File: src/rtl/fc_pkg.sv
// fc_pkg: shared FSM state type, widths and saturation limits for fc_compute
package fc_pkg;
  typedef enum logic [2:0] {IDLE, COLLECT, INIT, MAC, STORE, OUT} fc_state_e;
  localparam int WORD_LEN = 32;
  localparam int ACC_LEN = 64;
  localparam logic signed [ACC_LEN-1:0] SAT_MAX = 64'sh0000_0000_7FFF_FFFF;
  localparam logic signed [ACC_LEN-1:0] SAT_MIN = 64'shFFFF_FFFF_8000_0000;
endpackage

File: src/rtl/fc_mac_unit.sv
// fc_mac_unit: registered signed 32x32 multiply-accumulate with saturating 32-bit output
// Ports: clk, rst_n (async active-low); init loads sign-extended bias;
//        acc_en adds a*b; sat is the accumulator clamped to signed 32-bit.
module fc_mac_unit
  import fc_pkg::*;
(
  input  logic                       clk,
  input  logic                       rst_n,
  input  logic                       init,
  input  logic                       acc_en,
  input  logic signed [WORD_LEN-1:0] bias,
  input  logic signed [WORD_LEN-1:0] a,
  input  logic signed [WORD_LEN-1:0] b,
  output logic signed [WORD_LEN-1:0] sat
);
  logic signed [ACC_LEN-1:0] acc_q, acc_d, prod;
  always_comb begin
    prod = ACC_LEN'(a) * ACC_LEN'(b);
    acc_d = init ? ACC_LEN'(bias) : acc_en ? acc_q + prod : acc_q;
    sat = acc_q > SAT_MAX ? SAT_MAX[WORD_LEN-1:0] :
          acc_q < SAT_MIN ? SAT_MIN[WORD_LEN-1:0] : acc_q[WORD_LEN-1:0];
  end
  always_ff @(posedge clk or negedge rst_n)
    if (!rst_n) acc_q <= '0;
    else acc_q <= acc_d;
endmodule

File: src/rtl/fc_compute.sv
// fc_compute: fully-connected layer, result[b][o] = bias[o] + sum_f data[b][f]*weight[f][o]
// Ports: clk, rst_n (async active-low); NrcFc_data/weight/bias + *_valid operand
//        levels (captured on 0->1); FcNwc_result/_valid held until NwcFc_result_ready;
//        FcNc_busy high outside IDLE/COLLECT; FcNc_done pulses after acceptance.
// Build option: FC_RELU_EN clamps negative stored elements to 0.
module fc_compute
  import fc_pkg::*;
#(
  parameter int batch_size   = 1,
  parameter int feature_size = 1,
  parameter int bias_size    = 1,
  parameter int word_len     = 32
) (
  input  logic                                                 clk,
  input  logic                                                 rst_n,
  input  logic [batch_size-1:0][feature_size-1:0][word_len-1:0] NrcFc_data,
  input  logic [feature_size-1:0][bias_size-1:0][word_len-1:0]  NrcFc_weight,
  input  logic [bias_size-1:0][word_len-1:0]                    NrcFc_bias,
  input  logic                                                 NrcFc_data_valid,
  input  logic                                                 NrcFc_weight_valid,
  input  logic                                                 NrcFc_bias_valid,
  output logic [batch_size-1:0][bias_size-1:0][word_len-1:0]    FcNwc_result,
  output logic                                                 FcNwc_result_valid,
  input  logic                                                 NwcFc_result_ready,
  output logic                                                 FcNc_busy,
  output logic                                                 FcNc_done
);
  localparam int BW = batch_size > 1 ? $clog2(batch_size) : 1;
  localparam int OW = bias_size > 1 ? $clog2(bias_size) : 1;
  localparam int FW = feature_size > 1 ? $clog2(feature_size) : 1;
  fc_state_e state_q, state_d;
  logic [2:0] vld, vld_q, flag_q, flag_d, cap;
  logic [batch_size-1:0][feature_size-1:0][word_len-1:0] data_q, data_d;
  logic [feature_size-1:0][bias_size-1:0][word_len-1:0] weight_q, weight_d;
  logic [bias_size-1:0][word_len-1:0] bias_q, bias_d;
  logic [batch_size-1:0][bias_size-1:0][word_len-1:0] result_q, result_d;
  logic [BW-1:0] b_q, b_d;
  logic [OW-1:0] o_q, o_d;
  logic [FW-1:0] f_q, f_d;
  logic done_q, done_d, b_last, o_last, f_last;
  logic [word_len-1:0] sat, elem;
  assign vld = {NrcFc_data_valid, NrcFc_weight_valid, NrcFc_bias_valid};
  assign b_last = b_q == BW'(batch_size - 1);
  assign o_last = o_q == OW'(bias_size - 1);
  assign f_last = f_q == FW'(feature_size - 1);
`ifdef FC_RELU_EN
  assign elem = sat[word_len-1] ? '0 : sat;
`else
  assign elem = sat;
`endif
  fc_mac_unit u_mac (
    .clk   (clk),
    .rst_n (rst_n),
    .init  (state_q == INIT),
    .acc_en(state_q == MAC),
    .bias  (bias_q[o_q]),
    .a     (data_q[b_q][f_q]),
    .b     (weight_q[f_q][o_q]),
    .sat   (sat)
  );
  // Operands are only accepted on a rising valid while not computing or presenting.
  always_comb begin
    cap = vld & ~vld_q & {3{state_q == IDLE || state_q == COLLECT}};
    flag_d = flag_q | cap;
    data_d = cap[2] ? NrcFc_data : data_q;
    weight_d = cap[1] ? NrcFc_weight : weight_q;
    bias_d = cap[0] ? NrcFc_bias : bias_q;
    state_d = state_q;
    b_d = b_q;
    o_d = o_q;
    f_d = f_q;
    result_d = result_q;
    done_d = 1'b0;
    case (state_q)
      IDLE: state_d = |cap ? COLLECT : IDLE;
      COLLECT: state_d = &flag_d ? INIT : COLLECT;
      INIT: state_d = MAC;
      MAC: begin
        f_d = f_last ? '0 : f_q + 1'b1;
        state_d = f_last ? STORE : MAC;
      end
      STORE: begin
        result_d[b_q][o_q] = elem;
        o_d = o_last ? '0 : o_q + 1'b1;
        b_d = !o_last ? b_q : b_last ? '0 : b_q + 1'b1;
        state_d = o_last && b_last ? OUT : INIT;
      end
      OUT: if (NwcFc_result_ready) begin
        state_d = IDLE;
        done_d = 1'b1;
        flag_d = '0;
      end
      default: state_d = IDLE;
    endcase
  end
  always_ff @(posedge clk or negedge rst_n)
    if (!rst_n) begin
      state_q <= IDLE;
      vld_q <= '0;
      flag_q <= '0;
      data_q <= '0;
      weight_q <= '0;
      bias_q <= '0;
      result_q <= '0;
      b_q <= '0;
      o_q <= '0;
      f_q <= '0;
      done_q <= 1'b0;
    end else begin
      state_q <= state_d;
      vld_q <= vld;
      flag_q <= flag_d;
      data_q <= data_d;
      weight_q <= weight_d;
      bias_q <= bias_d;
      result_q <= result_d;
      b_q <= b_d;
      o_q <= o_d;
      f_q <= f_d;
      done_q <= done_d;
    end
  assign FcNwc_result = result_q;
  assign FcNwc_result_valid = state_q == OUT;
  assign FcNc_busy = !(state_q == IDLE || state_q == COLLECT);
  assign FcNc_done = done_q;
endmodule

File: config.mk
export PLATFORM = ihp-sg13g2
export DESIGN_NAME = fc_compute
export DESIGN_NICKNAME = d
export VERILOG_FILES = /design/src/rtl/fc_pkg.sv /design/src/rtl/fc_mac_unit.sv /design/src/rtl/fc_compute.sv
export SDC_FILE = /design/constraint.sdc
export NUM_CORES = 2
export LEC_CHECK = 0
export BUFFER_PORTS_ARGS = -buffer_cell sg13g2_buf_2
export CAP_MARGIN = 20
export CORE_AREA = 25 25 491 610
export CTS_BUF_LIST = sg13g2_buf_4
export CTS_CLUSTER_DIAMETER = 40
export DETAILED_ROUTE_END_ITERATION = 12
export DIE_AREA = 0 0 516 635
export GPL_ROUTABILITY_DRIVEN = 0
export PLACE_DENSITY_LB_ADDON = 0.1
export SETUP_SLACK_MARGIN = 0.4
export SLEW_MARGIN = 20
export SYNTH_ARGS = -nofsm -noshare
export SYNTH_HDL_FRONTEND = slang
export SYNTH_SLANG_ARGS = --single-unit
File: constraint.sdc
create_clock -name clk -period 7.6 [get_ports clk]
set_input_delay 0.38 -clock clk [delete_from_list [all_inputs] [get_ports clk]]
set_output_delay 0.38 -clock clk [all_outputs]
set_load 0.005 [all_outputs]
==> metrics.md <==
| Metric | Value |
|---|---|
| Status | `finished clean` |
| CP peak stage delay | `350 ps` |
| Die X | `516 µm` |
| Die Area | `0.3277 mm²` |
| CTS sink cnt | `202` |
| Final-report setup violation count | `0` |
| Final min period | `6717 ps` |
| Rows | `154` |
| Layout net count | `11260` |
| Core ar. | `0.2708 mm²` |
| PortBufs | `136` |
| Syn Area/Cell | `11.01 µm²` |
| Top FF cell, synth | `dfrbpq_1` |
| Starting Density | `46.81%` |
| Post-synthesis cell count | `11510` |
| Post-synthesis sequential area ratio | `7.809%` |
| Layout Skew | `81.69 ps` |
| Vias per cell | `6.863` |
| FF-to-FF Start | `data_q[17]` |
| Die H | `635 µm` |
| # fillers | `17800` |
| Wire per inst | `29.91 µm` |
| Share of cells above drive strength 1 | `2.457%` |
| I/O Pins | `137` |
| Ratio of final minimum period to clock period | `88.38%` |
| CTS tree | `built` |
| Worst R2R Path Depth | `37` |
| CP arrival | `7100 ps` |
| Antenna violations before repair | `4` |
| Via count | `76830` |
| Syn nets | `11610` |
| Register area | `0.009896 mm²` |
| First-pass GRT wire length | `489000 µm` |
| Routed WL | `334800 µm` |
| Worst setup SP type | `flip-flop` |
| Synth warn | `1` |
| All-Layer GR Usage | `12.64%` |
| Synthesized flop and latch total | `202` |
| Post-DP HPWL | `288200 µm` |
| Syn Std Cell Area | `0.1267 mm²` |
| CP endpoint kind | `flip-flop` |
| Number of global-route vias before repair | `67040` |
| Max-fanout violation count | `0` |
| Worst-path clk slew | `40 ps` |
| Crit path max fanout | `8` |
| Slew @ Worst Pin | `1056 ps` |
| TritonRoute pass-1 iters | `5` |
| Max Clk Rate | `148.9 MHz` |
| Post-route antenna net violation count | `0` |
| Max-slew violations | `0` |
| Root Buffer | `buf_4` |
| # Taps | `0` |
| Final hold violation count | `0` |
| Slowest cell on crit path | `o21ai_1` |
| Largest net degree at the start of global routing | `9` |
| RSZ-0062 raised after global routing | `false` |
| Hold Path Origin | `NrcFc_weight[22]` |
| Worst Hold Depth | `3` |
| WP data required | `7980 ps` |
| Most frequent cells in the layout | `1842 x nand2_1, 1666 x xnor2_1, 1274 x o21ai_1` |
| WHS Endpoint | `weight_q[22]` |
| Initial DRC Count | `6146` |
| Post-synth cell types | `37` |
| Layout overhead on the synthesized area | `-4.435%` |
| Min-Delay Path Class | `input port to flip-flop` |
| Final Util | `44.73%` |
| GRT overflow | `0` |
| Most common cell after layout, fill and taps aside | `nand2_1` |
| CP Class | `flip-flop to flip-flop` |
| Num CTS Buffers | `64` |
| Clock Path Buffers | `3` |
| FF-to-FF End | `u_mac.acc_q[63]` |
| Setup TNS | `0 ps` |
| Max cap viols | `0` |
| Later-pin clock latency in the skew report | `570 ps` |
| Htree depth | `3` |
| Multi-input gate area | `0.09945 mm²` |
| FF-to-FF setup slack | `880 ps` |
| Hold Slack | `103.8 ps` |
| Relative slew margins | `57.89%` |
| DRC | `0` |
==> cells by family (layout without fill, tap and decap cells) <==
group           count (synthesis)  in the layout  synth area share [%]
flops                         202            202                 7.809
simple gates                 4368           4368                 29.12
xor+xnor                     2198           2198                 25.18
buf+inv                      1779           1460                 13.74
mux                           132            132                 1.890
other cells                     0              3                     0
compound gates               2831           2831                 22.27
==> cells in the mapped netlist (3+ instances only) <==
master	n	area share, %
buf_1	904	5.2
and3_1	94	0.94
o21ai_1	1274	9.1
nor2_1	673	3.9
mux2_1	132	1.9
nor3_2	3	0.039
nand2b_1	220	1.6
nand2_1	1842	11
nor4_1	63	0.54
a221oi_1	152	1.7
dfrbpq_1	202	7.8
xnor2_1	1666	19
nor2b_1	141	1.0
nand4_1	282	2.4
a21oi_2	4	0.046
or2_1	209	1.5
nor3_1	153	1.1
and2_1	244	1.7
buf_8	180	3.4
buf_2	235	1.7
buf_4	212	2.4
a21oi_1	757	5.4
xor2_1	532	6.1
nand3_1	256	1.8
nor4_2	8	0.14
or4_1	10	0.11
and4_1	46	0.53
inv_1	246	1.1
a22oi_1	350	3.0
or3_1	89	0.89
nand3b_1	32	0.32
a21o_1	292	2.9
==> state kept, by name, summed over array words and instances, names as in the netlist <==
name          count
state_q           3
FcNwc_result     32
flag_q            3
u_mac.acc_q      64
weight_q         32
data_q           32
vld_q             3
bias_q           32
FcNc_done         1
==> worst max-delay path: cells and delay by family (launching register included) <==
family | cells | cell delay, ps
AOI/OAI and AO/OA | 14 | 1900
xor gates and xnor gates | 8 | 1360
buffers and inverters | 7 | 1530
DFF | 1 | 280
and+or+nand+nor | 8 | 1420
==> worst max-delay path by stage <==
stage / start / to / slack (ps) / cells after the start
final: data_q[17] / u_mac.acc_q[63] / 880 / 37
after global routing: data_q[17] / u_mac.acc_q[63] / 390 / 37
after CTS: weight_q[0] / u_mac.acc_q[63] / 690 / 31
after detailed placement: weight_q[0] / u_mac.acc_q[63] / 770 / 31
after global placement: weight_q[0] / u_mac.acc_q[63] / 850 / 31
after floorplan: weight_q[10] / u_mac.acc_q[63] / 2720 / 40
==> through the flow <==
stage,worst slack (ps),std cells,area (µm²)
global route,390.9,11190,121100
CTS,686.6,11160,120700
floorplan,2722,11510,126700
finish,883.5,11190,121100
detailed placement,767.3,10990,118300
global placement,852.8,10990,118300
==> metal layers <==
metal	GRT usage (%)	vias to the layer above	wire length, µm
Metal3	15.73	3558	116700
Metal1	-	37530	-
Metal5	0	-	354
Metal2	35.73	35690	184800
Metal4	1.088	48	33010
==> timing repair <==
action	in CTS	in global routing
hold buffers	72	13
setup buffers	0	15
endpoints found under the hold margin	72	13
gates resized for setup	0	1
setup endpoints to repair	0	12
==> area by class of cell <==
cell class / count / share of cell area (%)
Sequential cell: 202 / 8.170
Timing Repair Buffer: 1110 / 7.566
Antenna cell: 3 / 0.01348
Multi-Input combinational cell: 9529 / 82.10
Clock buffer: 65 / 0.7790
Clock inverter: 38 / 0.2562
Inverter: 247 / 1.112
Power is not shown: default switching activity piles up to over one toggle a cycle in this logic, so the estimate is an artifact.
